===== src/rtl/clk_div_pkg.sv =====
// Shared definitions for the multi-channel clock divider: output modes,
// the reset half-period and the per-channel configuration record.
package clk_div_pkg;

  typedef enum logic {
    MODE_CLOCK = 1'b0,
    MODE_PULSE = 1'b1
  } mode_e;

  // 1 kHz output from the 100 MHz board clock
  localparam int unsigned DEFAULT_HALF_CYCLES = 50_000;
  localparam int unsigned CFG_HALF_W          = 16;

  typedef struct packed {
    logic [CFG_HALF_W-1:0] half;
    mode_e                 mode;
  } ch_cfg_t;

endpackage


===== src/rtl/clk_div_channel.sv =====
// One divider channel: half-period counter, shadow/active configuration
// registers and registered clock/tick outputs.
module clk_div_channel
  import clk_div_pkg::*;
#(
  parameter int CNT_W        = 16,
  parameter int DEFAULT_HALF = DEFAULT_HALF_CYCLES
) (
  input  logic             clk_fpga,
  input  logic             rst,
  input  logic             en,
  input  logic             sync,
  input  logic             cfg_we,
  input  logic [CNT_W-1:0] cfg_half,
  input  logic             cfg_mode,
  output logic             clk_out,
  output logic             tick
);

  logic [CNT_W-1:0] half_q;
  logic [CNT_W-1:0] half_sh;
  logic [CNT_W-1:0] cnt;
  mode_e            mode_q;
  mode_e            mode_sh;
  logic             clk_q;
  logic             tick_q;
  logic             active;
  logic             terminal;

  assign active   = en && (half_q != '0);
  assign terminal = (cnt == half_q - CNT_W'(1));

  // Shadow always takes writes; active regs change only when idle, at a
  // terminal count (with same-cycle write bypass) or on a sync restart.
  always_ff @(posedge clk_fpga) begin
    if (rst) begin
      half_q  <= CNT_W'(DEFAULT_HALF);
      half_sh <= CNT_W'(DEFAULT_HALF);
      mode_q  <= MODE_CLOCK;
      mode_sh <= MODE_CLOCK;
      cnt     <= '0;
      clk_q   <= 1'b0;
      tick_q  <= 1'b0;
    end else begin
      if (cfg_we) begin
        half_sh <= cfg_half;
        mode_sh <= mode_e'(cfg_mode);
      end

      if (!active) begin
        cnt    <= '0;
        clk_q  <= 1'b0;
        tick_q <= 1'b0;
        if (cfg_we) begin
          half_q <= cfg_half;
          mode_q <= mode_e'(cfg_mode);
        end
      end else if (sync) begin
        cnt    <= '0;
        clk_q  <= 1'b0;
        tick_q <= 1'b0;
        half_q <= half_sh;
        mode_q <= mode_sh;
      end else if (terminal) begin
        cnt    <= '0;
        tick_q <= 1'b1;
        clk_q  <= (mode_q == MODE_CLOCK) ? ~clk_q : 1'b0;
        half_q <= cfg_we ? cfg_half : half_sh;
        mode_q <= cfg_we ? mode_e'(cfg_mode) : mode_sh;
      end else begin
        cnt    <= cnt + CNT_W'(1);
        tick_q <= 1'b0;
      end
    end
  end

  assign clk_out = clk_q;
  assign tick    = tick_q;

endmodule


===== src/rtl/clk_div_multi.sv =====
// Multi-channel clock divider: decodes configuration writes to one channel
// and fans the phase-align request out to all of them.
module clk_div_multi
  import clk_div_pkg::*;
#(
  parameter int N_CH         = 4,
  parameter int CNT_W        = 16,
  parameter int DEFAULT_HALF = DEFAULT_HALF_CYCLES,
  localparam int CH_W        = (N_CH > 1) ? $clog2(N_CH) : 1
) (
  input  logic             clk_fpga,
  input  logic             rst,
  input  logic [N_CH-1:0]  en,
  input  logic             sync_all,
  input  logic             cfg_we,
  input  logic [CH_W-1:0]  cfg_ch,
  input  logic [CNT_W-1:0] cfg_half,
  input  logic             cfg_mode,
  output logic [N_CH-1:0]  clk_out,
  output logic [N_CH-1:0]  tick
);

  // Addresses beyond N_CH-1 match no channel and are dropped
  for (genvar i = 0; i < N_CH; i++) begin : g_ch
    logic ch_we;
    assign ch_we = cfg_we && (cfg_ch == CH_W'(i));

    clk_div_channel #(
      .CNT_W        (CNT_W),
      .DEFAULT_HALF (DEFAULT_HALF)
    ) u_channel (
      .clk_fpga (clk_fpga),
      .rst      (rst),
      .en       (en[i]),
      .sync     (sync_all),
      .cfg_we   (ch_we),
      .cfg_half (cfg_half),
      .cfg_mode (cfg_mode),
      .clk_out  (clk_out[i]),
      .tick     (tick[i])
    );
  end

endmodule


===== config.mk =====
export PLATFORM = ihp-sg13g2
export DESIGN_NAME = clk_div_multi
export DESIGN_NICKNAME = d
export VERILOG_FILES = /design/src/rtl/clk_div_pkg.sv /design/src/rtl/clk_div_channel.sv /design/src/rtl/clk_div_multi.sv
export SDC_FILE = /design/constraint.sdc
export NUM_CORES = 1
export LEC_CHECK = 0
export BUFFER_PORTS_ARGS = -buffer_cell sg13g2_buf_1
export CORE_MARGIN = 20
export CORE_UTILIZATION = 35
export DETAILED_ROUTE_END_ITERATION = 6
export GPL_TIMING_DRIVEN = 0
export SLEW_MARGIN = 15
export SYNTH_ARGS = -nofsm -noshare
export SYNTH_HDL_FRONTEND = slang
export SYNTH_SLANG_ARGS = --single-unit

===== constraint.sdc =====
create_clock -name clk_fpga -period 4.94 [get_ports clk_fpga]
set_clock_uncertainty 0.1 [all_clocks]
set_input_delay 0.988 -clock clk_fpga [delete_from_list [all_inputs] [get_ports clk_fpga]]
set_output_delay 0.988 -clock clk_fpga [all_outputs]
set_load 0.02 [all_outputs]

===== ihp-sg13g2_excerpts/config.mk =====
# Excerpt of ihp-sg13g2/config.mk
# The design's config.mk overrides what is set with ?=.
export DONT_USE_CELLS += \
sg13g2_lgcp_1 \
sg13g2_sighold \
sg13g2_slgcp_1 \
sg13g2_dfrbp_2
export IO_PLACER_V ?= Metal2
export IO_PLACER_H ?= Metal3
export CORE_MARGIN ?= 17.5
export PLACE_DENSITY ?= 0.65
export MIN_ROUTING_LAYER    ?= Metal2
export MAX_ROUTING_LAYER    ?= Metal5

===== ihp-sg13g2_excerpts/tech.lef =====
# Excerpt of ihp-sg13g2/lef/sg13g2_tech.lef
LAYER Metal1
  TYPE ROUTING ;
  DIRECTION HORIZONTAL ;
  PITCH 0.42 ;
  WIDTH 0.16 ;
END Metal1
LAYER Metal2
  TYPE ROUTING ;
  DIRECTION VERTICAL ;
  PITCH 0.48 ;
  WIDTH 0.20 ;
END Metal2
LAYER Metal3
  TYPE ROUTING ;
  DIRECTION HORIZONTAL ;
  PITCH 0.42 ;
  WIDTH 0.20 ;
END Metal3
LAYER Metal4
  TYPE ROUTING ;
  DIRECTION VERTICAL ;
  PITCH 0.48 ;
  WIDTH 0.20 ;
END Metal4
LAYER Metal5
  TYPE ROUTING ;
  DIRECTION HORIZONTAL ;
  PITCH 0.42 ;
  WIDTH 0.20 ;
END Metal5
# Excerpt of ihp-sg13g2/lef/sg13g2_stdcell.lef
SITE CoreSite
  CLASS CORE ;
  SIZE 0.48 BY 3.78 ;
END CoreSite

===== ihp-sg13g2_excerpts/setRC.tcl =====
# Excerpt of ihp-sg13g2/setRC.tcl
# Resistance in kohm and capacitance in pF, per um of wire. Final timing uses extracted values instead.
set_layer_rc -layer Metal2 -resistance 2.53519E-03 -capacitance 1.69121E-04
set_layer_rc -layer Metal3 -resistance 1.54329E-03 -capacitance 1.82832E-04
set_layer_rc -layer Metal4 -resistance 6.31424E-04 -capacitance 1.66454E-04
set_layer_rc -layer Metal5 -resistance 6.84051E-04 -capacitance 8.57431E-05
set_wire_rc -signal -resistance 2.07259E-03 -capacitance 1.73072E-04
set_wire_rc -clock -resistance 2.48603E-03 -capacitance 1.44812E-04

===== ihp-sg13g2_excerpts/cells.lib =====
/* Parts of the Liberty data used for synthesis and timing (excerpt, values as in the source).
   Cells: for some kinds of gate, the type with the most instances after synthesis of run 1. It also
   covers part of the worst setup path after synthesis of run 1. Some of that path's arcs have their
   delay table, in full. Where several tables fit an arc's edges, the slowest sets its delay; tables
   that set no delay on this path are left out. The other tables are samples, cut to their first
   index points. Other cells, attributes and tables are omitted. */
/* ihp-sg13g2/lib/sg13g2_stdcell_typ_1p20V_25C.lib */
library (sg13g2_stdcell_typ_1p20V_25C) {
  delay_model : table_lookup;
  capacitive_load_unit (1,pf);
  leakage_power_unit : "1pW";
  time_unit : "1ns";
  voltage_unit : "1V";
  nom_temperature : 25;
  nom_voltage : 1.2;
  operating_conditions (sg13g2_stdcell_typ_1p20V_25C) {
    process : 1;
    temperature : 25;
    voltage : 1.2;
  }
  lu_table_template (TIMING_DELAY_7x7ds1) {
    variable_1 : input_net_transition;
    variable_2 : total_output_net_capacitance;
  }
  power_lut_template (passive_POWER_7x1ds1) {
    variable_1 : input_transition_time;
  }
  cell (sg13g2_a21oi_1) {
    area : 9.072;
    cell_leakage_power : 114.477;
    pin (Y) {
      direction : "output";
      function : "!((A1*A2)+B1)";
      timing () {
        related_pin : "A2";
        timing_sense : negative_unate;
        timing_type : combinational;
        cell_rise (TIMING_DELAY_7x7ds1) {
          index_1 ("0.0186, 0.0966, 0.174, 0.3294, 0.6408, 1.263, 2.5074");
          index_2 ("0.001, 0.0234, 0.039, 0.0648, 0.108, 0.18, 0.3");
          values ( \
            "0.0549455, 0.186451, 0.276798, 0.42621, 0.675843, 1.09195, 1.7847", \
            "0.0831245, 0.219637, 0.310125, 0.459486, 0.709508, 1.12567, 1.81979", \
            "0.100136, 0.247476, 0.338835, 0.488364, 0.738427, 1.15533, 1.84734", \
            "0.12236, 0.296557, 0.393826, 0.546295, 0.796906, 1.21322, 1.90683", \
            "0.149599, 0.375366, 0.487611, 0.654506, 0.914106, 1.33362, 2.02739", \
            "0.180584, 0.486707, 0.627909, 0.826543, 1.11728, 1.56075, 2.26428", \
            "0.221985, 0.635455, 0.826465, 1.08257, 1.43728, 1.94731, 2.70578" \
          );
        }
      }
    }
    pin (A1) {
      direction : "input";
      capacitance : 0.00301392;
    }
    pin (A2) {
      direction : "input";
      capacitance : 0.00304949;
    }
    pin (B1) {
      direction : "input";
      capacitance : 0.00287829;
    }
  }
  cell (sg13g2_buf_1) {
    area : 7.2576;
    pin (X) {
      direction : "output";
      function : "A";
      timing () {
        related_pin : "A";
        timing_sense : positive_unate;
        timing_type : combinational;
        cell_rise (TIMING_DELAY_7x7ds1) {
          index_1 ("0.0186, 0.0966, 0.174, 0.3294, 0.6408, 1.263, 2.5074");
          index_2 ("0.001, 0.0234, 0.039, 0.0648, 0.108, 0.18, 0.3");
          values ( \
            "0.0497009, 0.115315, 0.158891, 0.230819, 0.350969, 0.551218, 0.884669", \
            "0.0829743, 0.149228, 0.192875, 0.26469, 0.385024, 0.585176, 0.91895", \
            "0.103788, 0.170779, 0.214343, 0.286279, 0.406452, 0.606907, 0.940268", \
            "0.132908, 0.202704, 0.246186, 0.317797, 0.437829, 0.63809, 0.971759", \
            "0.172056, 0.249008, 0.292117, 0.363637, 0.483223, 0.683356, 1.01661", \
            "0.224761, 0.315172, 0.358203, 0.429152, 0.5489, 0.747993, 1.08054", \
            "0.295565, 0.406667, 0.45348, 0.525325, 0.64542, 0.845755, 1.1786" \
          );
        }
      }
    }
    pin (A) {
      direction : "input";
      capacitance : 0.00226339;
    }
  }
  cell (sg13g2_dfrbpq_1) {
    area : 48.9888;
    cell_leakage_power : 510.516;
    pin (Q) {
      direction : "output";
      function : "IQ";
    }
    pin (CLK) {
      direction : "input";
      capacitance : 0.00276968;
      internal_power () {
        rise_power (passive_POWER_7x1ds1) {
          index_1 ("0.0186, 0.0966");
          values ( \
            "0.0110468, 0.0106605" \
          );
        }
      }
    }
    pin (D) {
      direction : "input";
      capacitance : 0.00141962;
    }
    pin (RESET_B) {
      direction : "input";
      capacitance : 0.00508666;
    }
    ff (IQ,IQN) {
      clear : "RESET_B'";
      clocked_on : "CLK";
      next_state : "D";
    }
  }
  cell (sg13g2_mux2_1) {
    area : 18.144;
    cell_leakage_power : 246.339;
    pin (X) {
      direction : "output";
      function : "(!S*A0)+(S*A1)";
      timing () {
        related_pin : "S";
        timing_sense : negative_unate;
        timing_type : combinational;
        when : "(A0 * !A1)";
        cell_fall (TIMING_DELAY_7x7ds1) {
          index_1 ("0.0186, 0.0966, 0.174, 0.3294, 0.6408, 1.263, 2.5074");
          index_2 ("0.001, 0.0234, 0.039, 0.0648, 0.108, 0.18, 0.3");
          values ( \
            "0.138607, 0.204684, 0.240811, 0.299048, 0.395457, 0.555442, 0.821987", \
            "0.171992, 0.237997, 0.274246, 0.332492, 0.428918, 0.58914, 0.855724", \
            "0.193266, 0.259153, 0.295551, 0.353757, 0.450214, 0.610351, 0.876965", \
            "0.223782, 0.289763, 0.326061, 0.384371, 0.480781, 0.640974, 0.90745", \
            "0.268417, 0.334422, 0.370815, 0.429111, 0.525507, 0.685743, 0.952196", \
            "0.330238, 0.396961, 0.433315, 0.491585, 0.588106, 0.748273, 1.01484", \
            "0.412935, 0.481315, 0.517845, 0.576458, 0.672935, 0.833431, 1.0999" \
          );
        }
      }
    }
    pin (A0) {
      direction : "input";
      capacitance : 0.00278055;
    }
    pin (A1) {
      direction : "input";
      capacitance : 0.00288461;
    }
    pin (S) {
      direction : "input";
      capacitance : 0.00505031;
    }
  }
  cell (sg13g2_nand2_1) {
    area : 7.2576;
    cell_leakage_power : 81.2456;
    pin (Y) {
      direction : "output";
      function : "!(A*B)";
    }
    pin (A) {
      direction : "input";
      capacitance : 0.00288593;
    }
    pin (B) {
      direction : "input";
      capacitance : 0.00297812;
    }
  }
  cell (sg13g2_nor2_1) {
    area : 7.2576;
    cell_leakage_power : 82.9235;
    pin (Y) {
      direction : "output";
      function : "!(A+B)";
    }
    pin (A) {
      direction : "input";
      capacitance : 0.00304068;
    }
    pin (B) {
      direction : "input";
      capacitance : 0.00291906;
    }
  }
}

==> The excerpt's cells in the synthesized netlist of run 1 <==
{ "synth_cell_usage": {"columns": ["lib_cell", "n", "total_area_um2"], "rows": [
  ["dfrbpq_1", 208, 10189.7],
  ["nand2_1", 150, 1088.6],
  ["nor2_1", 139, 1008.8],
  ["mux2_1", 111, 2014.0],
  ["a21oi_1", 107, 970.7],
  ["buf_1", 98, 711.2],
  ["types not in the excerpt (32)", 618, 7257.4],
  ["total", 1431, 23240.5]
]} }

==> Worst setup path after synthesis of run 1, arc by arc <==
OpenSTA, ideal clock, no wires.
{ "synth_launch": {"path_kind": "input to register", "port_arrival_ns": 0.9880} }
{ "synth_path_arcs": {"columns": ["lib_cell", "pins", "edges", "input_slew_ns", "load_cap_pF", "cell_delay_ns", "out_arrival_ns"], "rows": [
  ["buf_1", "A to X", "rise to rise", 0.0000, 0.0219, 0.1028, 1.0908],
  ["nor2_1", "A to Y", "rise to fall", 0.0975, 0.0022, 0.0556, 1.1464],
  ["buf_1", "A to X", "fall to fall", 0.0336, 0.0361, 0.1428, 1.2892],
  ["a21oi_1", "A2 to Y", "fall to rise", 0.1176, 0.0039, 0.1055, 1.3948],
  ["buf_4", "A to X", "rise to rise", 0.0676, 0.0395, 0.1288, 1.5236],
  ["buf_4", "A to X", "rise to rise", 0.0571, 0.0510, 0.1326, 1.6562],
  ["mux2_1", "S to X", "rise to fall", 0.0675, 0.0028, 0.1650, 1.8212],
  ["nor2_1", "B to Y", "fall to rise", 0.0359, 0.0057, 0.0692, 1.8903],
  ["nor3_2", "C to Y", "rise to fall", 0.0685, 0.0014, 0.0363, 1.9266]
]} }
{ "synth_path_end": {"arrival_ns": 1.9266, "t_required_ns": 4.7134, "setup_slack_ns": 2.7868} }

==> results of run 1 <==
[area by class of cell]
cell class | instances | area share
buffer | 155 | 0.0639
clock buffer | 33 | 0.0521
inverter | 27 | 0.00552
multi-input combinational | 1040 | 0.421
sequential | 208 | 0.383
tie | 208 | 0.0567
timing repair buffer | 67 | 0.0183
[registers in the layout, indices dropped and copies added (netlist names)]
name,cells
g_ch.u_channel.mode_q,4
g_ch.u_channel.tick,4
g_ch.u_channel.mode_sh,4
g_ch.u_channel.cnt,64
g_ch.u_channel.half_sh,64
g_ch.u_channel.clk_out,4
g_ch.u_channel.half_q,64
[critical path, cell delays in order]
cell and delay, ns:
buf_1 0.22, inv_1 0.29, a21oi_1 0.12, buf_4 0.11, buf_1 0.20, buf_4 0.16, buf_1 0.14, nand2b_1 0.11
a21oi_1 0.08, mux2_1 0.13
[power by group through the flow]
stage | clock (mW) | combinational [mW] | sequential (mW)
global placement | 0 | 0.301 | 2.33
detailed placement | 0 | 0.318 | 2.34
global route | 1.46 | 0.353 | 2.32
CTS | 1.40 | 0.319 | 2.32
finish | 1.38 | 0.319 | 2.32
floorplan | 0 | 0.247 | 2.33
[layer usage]
layer	share of wire	track usage
Metal4	0.020	0.000675
Metal3	0.43	0.0968
Metal5	0	0
Metal2	0.55	0.156
[per-stage QoR]
step	hold WS, ns	setup WS (ns)	instance area (µm²)	utilization	instances
final	0.197	2.45	26600	0.408	1738
after global routing	0.207	2.31	26600	0.408	1738
after CTS	0.197	2.42	26600	0.408	1738
after detailed placement	0.190	2.08	25200	0.387	1705
after global placement	0.186	2.30	24800	0.381	1652
after floorplan	0.176	2.79	24700	-	1638
[worst max-delay path by stage]
stage / depth (start not counted) / startpoint / endpoint / slack (ns)
floorplan: 9 / cfg_ch[0] / g_ch[2].u_channel.half_q[11]$_SDFFE_PP0P_ / 2.79
global placement: 8 / sync_all / g_ch[1].u_channel.half_q[7]$_SDFFE_PP0P_ / 2.30
detailed placement: 10 / sync_all / g_ch[0].u_channel.half_q[10]$_SDFFE_PP0P_ / 2.08
CTS: 10 / sync_all / g_ch[0].u_channel.half_q[10]$_SDFFE_PP0P_ / 2.42
global route: 10 / sync_all / g_ch[0].u_channel.half_q[10]$_SDFFE_PP0P_ / 2.31
finish: 10 / sync_all / g_ch[0].u_channel.half_q[10]$_SDFFE_PP0P_ / 2.45
[cell usage after synthesis (all sizes together)]
master / number / area share
xor2: 49 / 0.031
and2: 19 / 0.0074
nand4: 26 / 0.012
nand3b: 10 / 0.0055
nand2b: 42 / 0.016
and3: 8 / 0.0044
and4: 15 / 0.0094
a22oi: 5 / 0.0023
a221oi: 7 / 0.0044
tiehi: 1 / 0.00031
inv: 27 / 0.0063
mux2: 111 / 0.087
nor3: 63 / 0.031
a21o: 3 / 0.0017
a21oi: 109 / 0.043
or3: 12 / 0.0066
nand3: 37 / 0.014
or2: 42 / 0.016
nor2: 154 / 0.050
nor2b: 50 / 0.020
o21ai: 26 / 0.010
nand2: 151 / 0.047
or4: 18 / 0.011
nor4: 20 / 0.012
buf: 155 / 0.073
dfrbpq: 208 / 0.44
xnor2: 63 / 0.039
[kinds of logic (layout without fill, tap and decap cells)]
group	Yosys count	after routing	synth area share
muxes	111	111	0.0867
xor gates and xnor gates	112	112	0.0700
AOI/OAI and AO/OA	150	150	0.0616
and+or+nand+nor	667	667	0.263
DFF	208	208	0.438
other	1	208	0.000312
buffers and inverters	182	282	0.0796
==> flow_metrics.env, run 1 <==
export IMPL_ctsResizeCount=0
export IMPL_final_fill_count=4045
export IMPL_rsz0062_at_grt="false"
export IMPL_ioPinCount=35
export IMPL_cts_setup_buffers=0
export IMPL_place_congestion=0.472
export IMPL_combPwrFrac=0.080
export IMPL_syn_avg_cell_area_um2=16.2
export IMPL_die_w_um=298
export IMPL_tns_ns=0
export IMPL_area_delta_synth_final_pct=14.5
export IMPL_yosysWarnings=1
export IMPL_slew_violations=0
export IMPL_cap_violations=0
export IMPL_rows=67
export IMPL_cts_inserted_buffers=31
export IMPL_cts_buffer_depth=3
export IMPL_post_drt_wl_per_cell_um=24.1
export IMPL_insertion_delay_ns=0.30
export IMPL_synthCells=1431
export IMPL_p_int_mw=3.33
export IMPL_drive_above_1_share=0.0771
export IMPL_grt_pass1_wl_um=66400
export IMPL_fp_coreArea_um2=65200
export IMPL_min_path_type="reg2reg"
export IMPL_routedLengthmetal2_um=23000
export IMPL_taps=0
export IMPL_multiInputGateArea_um2=11200
export IMPL_power_mw=4.02
export IMPL_synth_area_um2=23200
export IMPL_dieArea_um2=88600
export IMPL_start_util=0.357
export IMPL_holdPathEnd="g_ch[3].u_channel.half_sh[11]$_SDFF_PP0_"
export IMPL_synth_seq_area_share=0.438
export IMPL_synth_seq_cells=208
export IMPL_status="complete, no violations"
export IMPL_seqCellArea_um2=10200
export IMPL_routed_wl_um=41900
export IMPL_worstMarginPinSlew_ns=0.313
export IMPL_cts_sinks=208
export IMPL_crit_type="in2reg"
export IMPL_cp_max_fo=8
export IMPL_dp_hpwl_um=33000
export IMPL_p_switching_uw=681
export IMPL_dr_pass1_iters=4
export IMPL_drtIter0Drc=370
export IMPL_dr_wl_metal3_um=18000
export IMPL_viasPerCell=5.65
export IMPL_p_leak_nw=2530
export IMPL_die_h_um=298
export IMPL_min_period_over_period=0.503
export IMPL_seqPwrFrac=0.577
export IMPL_reg2reg_slack_ns=2.48
export IMPL_required_ns=5.02
export IMPL_final_cell_mix="dfrbpq_1 (208), tiehi (208), buf_1 (165)"
export IMPL_max_freq_ghz=0.402
export IMPL_grt_usage=0.0618
export IMPL_tritoncts="done"
export IMPL_metal4RoutedLength_um=830
export IMPL_worstSetupStartpointType="primary input"
export IMPL_synthDistinctLibCells=38
export IMPL_hp_start="g_ch[3].u_channel.half_sh[11]$_SDFF_PP0_"
export IMPL_critical_path_arrival_ns=2.57
export IMPL_port_buffers=14
export IMPL_diodes=0
export IMPL_grt_pass1_vias=10002
export IMPL_cts_root_buffer="buf_8"
export IMPL_critical_path_reg2reg_startpoint="g_ch[0].u_channel.half_q[1]$_SDFFE_PP0P_"
export IMPL_p_per_area_nw_per_um2=151
export IMPL_relSlewSlack=0.875
export IMPL_peakVddDrop_mv=4.01
export IMPL_worstRegToRegCells=16
export IMPL_end_kind="flip-flop"
export IMPL_p_clk_frac=0.343
export IMPL_grt_max_degree=9
export IMPL_timing_rr_end="g_ch[0].u_channel.half_q[12]$_SDFFE_PP0P_"
export IMPL_drv_fanout=0
export IMPL_path_clk_slew_ns=0.03
export IMPL_htreeDepth=2
export IMPL_hold_depth=2
export IMPL_grt_remaining_overflow=0
export IMPL_hold_viol=0
export IMPL_setup_violations=0
export IMPL_hold_buffers=0
export IMPL_antenna_found_initial=0
export IMPL_final_antenna_net_count=0
export IMPL_switching_share=0.170
export IMPL_fin_crit_ns=2.49
export IMPL_via_count=9821
export IMPL_final_nets=1765
export IMPL_drc=0
Note: power is estimated with default switching activity, not from simulation.
==> run 2, diff against run 1 <==
Clock period 4.94 ns to 2.4 ns, I/O delays scaled along.
==> flow_metrics.env, run 2 (synthesis gave the netlist of run 1 again) <==
export IMPL_end_kind="flip-flop"
export IMPL_top_regs="g_ch.u_channel.cnt: 64 flops, g_ch.u_channel.half_q: 64 flops, g_ch.u_channel.half_sh: 64 flops"
export IMPL_post_drt_wl_per_cell_um=24.1
export IMPL_metal4RoutedLength_um=699
export IMPL_final_cell_mix="dfrbpq_1 (208), tiehi (208), buf_1 (159)"
export IMPL_ioPinCount=35
export IMPL_fin_crit_ns=2.27
export IMPL_cts_buffer_depth=3
export IMPL_cts_root_buffer="buf_8"
export IMPL_setup_violations=0
export IMPL_dp_hpwl_um=33000
export IMPL_cpPeakStageDelay_ns=0.21
export IMPL_relSlewSlack=0.875
export IMPL_top_layer_used="Metal4"
export IMPL_multiInputGateArea_um2=11200
export IMPL_tritoncts="done"
export IMPL_grt_pass1_vias=10001
export IMPL_rows=67
export IMPL_routedLengthmetal2_um=23200
export IMPL_final_fill_count=4047
export IMPL_htreeDepth=2
export IMPL_peakVddDrop_mv=8.41
export IMPL_final_antenna_net_count=0
export IMPL_min_path_type="reg2reg"
export IMPL_cts_sinks=208
export IMPL_antenna_found_initial=0
export IMPL_area_delta_synth_final_pct=14.7
export IMPL_cts_inserted_buffers=31
export IMPL_worstPathCellList="buf_8, or4_1, buf_4, nor3_2, buf_8, buf_2, nor2b_2, xnor2_1, and4_1, nand4_1, buf_4, a21o_1, buf_8, buf_16, buf_4, mux2_1"
export IMPL_via_count=9807
export IMPL_required_ns=2.48
export IMPL_port_buffers=14
export IMPL_hold_depth=2
export IMPL_utilization=0.409
export IMPL_p_leak_nw=2530
export IMPL_routed_wl_um=42000
export IMPL_crit_buf_inv=8
export IMPL_critPathTopFamily="buffers and inverters"
export IMPL_seqCellArea_um2=10200
export IMPL_min_period_over_period=0.944
export IMPL_worstSetupStartpointType="flip-flop"
export IMPL_crit_type="reg2reg"
export IMPL_grt_remaining_overflow=0
export IMPL_cap_violations=0
export IMPL_drc=0
export IMPL_grt_max_degree=9
export IMPL_place_congestion=0.472
export IMPL_critical_path_arrival_ns=2.35
export IMPL_fp_coreArea_um2=65200
export IMPL_holdPathEnd="g_ch[2].u_channel.half_sh[11]$_SDFF_PP0_"
export IMPL_worstRegToRegCells=16
export IMPL_drtIter0Drc=407
export IMPL_crit_slowest_cell="or4_1"
export IMPL_dr_pass1_iters=4
export IMPL_hold_viol=0
export IMPL_rsz0062_at_grt="false"
export IMPL_max_freq_ghz=0.441
export IMPL_timing_rr_end="g_ch[0].u_channel.half_q[12]$_SDFFE_PP0P_"
export IMPL_placed_cell_area_um2=25200
export IMPL_dp_cells=1705
export IMPL_insertion_delay_ns=0.31
export IMPL_grt_usage=0.0619
export IMPL_final_nets=1768
export IMPL_critical_path_reg2reg_startpoint="g_ch[0].u_channel.half_q[1]$_SDFFE_PP0P_"
export IMPL_start_util=0.357
export IMPL_drive_above_1_share=0.0821
export IMPL_final_cells=1741
export IMPL_dr_wl_metal3_um=18100
export IMPL_p_per_area_nw_per_um2=310
export IMPL_die_h_um=298
export IMPL_path_clk_slew_ns=0.03
export IMPL_drv_fanout=0
export IMPL_fin_hold_ws_ns=0.197
export IMPL_viasPerCell=5.63
export IMPL_hp_start="g_ch[2].u_channel.half_sh[11]$_SDFF_PP0_"
export IMPL_stdcell_area_um2=26700
export IMPL_die_w_um=298
export IMPL_dieArea_um2=88600
export IMPL_tns_ns=0
export IMPL_taps=0
export IMPL_status="complete, no violations"
export IMPL_grt_pass1_wl_um=66400
export IMPL_cp_max_fo=8
export IMPL_reg2reg_slack_ns=0.13
export IMPL_diodes=0
export IMPL_worstMarginPinSlew_ns=0.314
export IMPL_slew_violations=0
-- run 2: cell types whose count changed in the layout (fill, tap and decap cells not counted), sizes merged --
cell / change
buf: +3
-- run 2: tightest hold or removal path, cell delays in order (launching register included) --
cell and delay, ns:
dfrbpq_1 0.17, nand2_1 0.03, a21oi_1 0.05
-- run 2: final cells by class --
cell class / instances / share of cell area
multi-input cells: 1040 / 0.420
tie cells: 208 / 0.0566
plain buffers: 155 / 0.0638
flip-flops and latches: 208 / 0.382
inverters: 27 / 0.00551
clock buffers: 33 / 0.0521
repair buffers: 70 / 0.0199
-- run 2: per-stage QoR --
stage | setup slack [ns] | power [mW]
after floorplan | 0.485 | 5.30
after global placement | 0.270 | 5.42
after detailed placement | -0.0869 | 5.46
after CTS | 0.0378 | 8.31
after global routing | 0.00688 | 8.52
final | 0.134 | 8.27
-- run 2: how the worst max path moves through the flow --
stage                                                  start                                   endpoint  slack, ns  depth (start not counted)
floorplan           g_ch[0].u_channel.half_q[0]$_SDFFE_PP0P_  g_ch[0].u_channel.half_q[10]$_SDFFE_PP0P_       0.48                         14
global placement                                    sync_all   g_ch[1].u_channel.half_q[7]$_SDFFE_PP0P_       0.27                          8
detailed placement  g_ch[0].u_channel.half_q[1]$_SDFFE_PP0P_  g_ch[0].u_channel.half_q[12]$_SDFFE_PP0P_      -0.09                         16
CTS                 g_ch[0].u_channel.half_q[1]$_SDFFE_PP0P_  g_ch[0].u_channel.half_q[12]$_SDFFE_PP0P_       0.04                         16
global route        g_ch[2].u_channel.half_q[0]$_SDFFE_PP0P_   g_ch[2].u_channel.half_q[7]$_SDFFE_PP0P_      0.007                         15
finish              g_ch[0].u_channel.half_q[1]$_SDFFE_PP0P_  g_ch[0].u_channel.half_q[12]$_SDFFE_PP0P_       0.13                         16
-- run 2: routing by layer --
| metal | vias to the layer above | track usage |
|---|---|---|
| Metal3 | 122 | 0.0968 |
| Metal1 | 5333 | - |
| Metal4 | 0 | 0.000675 |
| Metal5 | - | 0 |
| Metal2 | 4352 | 0.156 |
-- run 2: repair_timing --
| action | 4_1_cts | 5_1_grt |
|---|---|---|
| pin swaps | 0 | 3 |
| resized for setup | 2 | 6 |
| setup buffers | 0 | 3 |
| setup endpoints to repair | 8 | 36 |
| hold buffers | 0 | 0 |
-- run 2: power breakdown --
part | switching, mW | total (mW) | internal [mW]
clock | 1.01 | 2.84 | 1.84
combinational | 0.359 | 0.661 | 0.302
sequential | 0.0459 | 4.77 | 4.72
total | 1.41 | 8.27 | 6.86
==> run 3, diff against run 2 <==
Settings changed: CELL_PAD_IN_SITES_DETAIL_PLACEMENT set to 0, CELL_PAD_IN_SITES_GLOBAL_PLACEMENT set to 1, PLACE_DENSITY_LB_ADDON set to 0.1.
==> flow_metrics.env, run 3 (synthesis gave the netlist of run 1 again) <==
export IMPL_grt_max_degree=9
export IMPL_grt_pass1_wl_um=70300
export IMPL_crit_type="reg2reg"
export IMPL_max_freq_ghz=0.437
export IMPL_worstSetupStartpointType="flip-flop"
export IMPL_slew_violations=0
export IMPL_drv_fanout=0
export IMPL_drtIter0Drc=420
export IMPL_rows=67
export IMPL_top_regs="g_ch.u_channel.cnt: 64 flops, g_ch.u_channel.half_q: 64 flops, g_ch.u_channel.half_sh: 64 flops"
export IMPL_hold_viol=0
export IMPL_cp_max_fo=8
export IMPL_taps=0
export IMPL_dieArea_um2=88600
export IMPL_tns_ns=0
export IMPL_area_delta_synth_final_pct=14.9
export IMPL_start_util=0.357
export IMPL_final_cell_mix="dfrbpq_1 (208), tiehi (208), buf_1 (163)"
export IMPL_cts_sinks=208
export IMPL_cap_violations=0
export IMPL_cts_inserted_buffers=31
export IMPL_worstMarginPinSlew_ns=0.369
export IMPL_fin_hold_ws_ns=0.195
export IMPL_cts_buffer_depth=3
export IMPL_die_w_um=298
export IMPL_relSlewSlack=0.853
export IMPL_antenna_found_initial=0
export IMPL_routed_wl_um=45500
export IMPL_place_congestion=0.471
export IMPL_path_clk_slew_ns=0.03
export IMPL_tritoncts="done"
export IMPL_post_drt_wl_per_cell_um=26.1
export IMPL_rsz0062_at_grt="false"
export IMPL_diodes=0
export IMPL_ioPinCount=35
export IMPL_dp_hpwl_um=34600
export IMPL_p_leak_nw=2520
export IMPL_die_h_um=298
export IMPL_htreeDepth=2
export IMPL_critical_path_arrival_ns=2.38
export IMPL_end_kind="flip-flop"
export IMPL_grt_pass1_vias=10202
export IMPL_final_antenna_net_count=0
export IMPL_grt_remaining_overflow=0
export IMPL_peakVddDrop_mv=6.74
export IMPL_power_mw=8.35
export IMPL_setup_violations=0
export IMPL_p_per_area_nw_per_um2=313
export IMPL_cts_root_buffer="buf_8"
export IMPL_port_buffers=14
export IMPL_drive_above_1_share=0.0820
export IMPL_final_nets=1771
export IMPL_status="complete, no violations"
export IMPL_fin_crit_ns=2.29
export IMPL_viasPerCell=5.59
export IMPL_via_count=9757
export IMPL_min_period_over_period=0.953
export IMPL_min_path_type="reg2reg"
export IMPL_grt_usage=0.0675
export IMPL_required_ns=2.49
export IMPL_fp_coreArea_um2=65200
export IMPL_dr_pass1_iters=4
export IMPL_drc=0
export IMPL_insertion_delay_ns=0.31
==> run 3: cell count changes in the layout (fill, tap and decap cells not counted), sizes merged <==
cell,delta
buf,+3
==> run 3: final timing paths <==
check | startpoint | slack [ns] | cells past startpoint | end
max reg2reg | g_ch[0].u_channel.half_q[0]$_SDFFE_PP0P_ | 0.11 | 16 | g_ch[0].u_channel.half_q[7]$_SDFFE_PP0P_
min reg2reg | g_ch[1].u_channel.half_sh[13]$_SDFF_PP0_ | 0.20 | 2 | g_ch[1].u_channel.half_sh[13]$_SDFF_PP0_
max | g_ch[0].u_channel.half_q[0]$_SDFFE_PP0P_ | 0.11 | 16 | g_ch[0].u_channel.half_q[7]$_SDFFE_PP0P_
min | g_ch[1].u_channel.half_sh[13]$_SDFF_PP0_ | 0.20 | 2 | g_ch[1].u_channel.half_sh[13]$_SDFF_PP0_
==> run 3: where the power goes <==
group | total, mW | internal [mW] | switching [mW]
logic | 0.671 | 0.301 | 0.370
registers | 4.77 | 4.72 | 0.0459
clock network | 2.91 | 1.84 | 1.07
total | 8.35 | 6.86 | 1.48
==> run 3: area by class of cell <==
| cell class | instances | area, µm² |
|---|---|---|
| flip-flops and latches | 208 | 10200 |
| plain buffers | 155 | 1700 |
| fillers | 4059 | 38500 |
| tie cells | 208 | 1510 |
| multi-input cells | 1040 | 11200 |
| inverters | 27 | 147 |
| clock buffers | 33 | 1390 |
| repair buffers | 73 | 555 |
==> run 3: critical path, stage by stage, from the launching register on <==
cell and delay [ns]:
dfrbpq_1 0.18, buf_8 0.08, or4_1 0.22, buf_4 0.10, nor3_2 0.11, buf_8 0.10
buf_4 0.11, nor2b_2 0.11, xnor2_1 0.09, and4_1 0.20, nand4_1 0.10, buf_4 0.11
a21o_1 0.12, buf_8 0.10, buf_16 0.08, buf_4 0.10, mux2_1 0.14
==> run 3: metrics by stage <==
stage / instance area, µm² / worst slack (ns) / util / instances
CTS: 26600 / 0.00946 / 0.409 / 1738
detailed placement: 25200 / -0.122 / 0.387 / 1705
global placement: 24800 / 0.203 / 0.381 / 1652
floorplan: 24700 / 0.485 / - / 1638
global route: 26700 / 0.00325 / 0.410 / 1744
finish: 26700 / 0.112 / 0.410 / 1744
==> run 3: timing repair <==
action                                  CTS  global route
resized for setup                         2             7
setup buffers                             0             6
hold buffers                              0             0
cloned                                    0             0
endpoints found under the setup margin    8            39
pin swaps                                 0             4
==> run 3: per-layer routing <==
metal | vias to the layer above | wire length [µm] | global-route usage
Metal2 | 4343 | 24200 | 0.159
Metal1 | 5348 | - | -
Metal3 | 66 | 21000 | 0.115
Metal4 | 0 | 294 | 0
Metal5 | - | 0 | 0
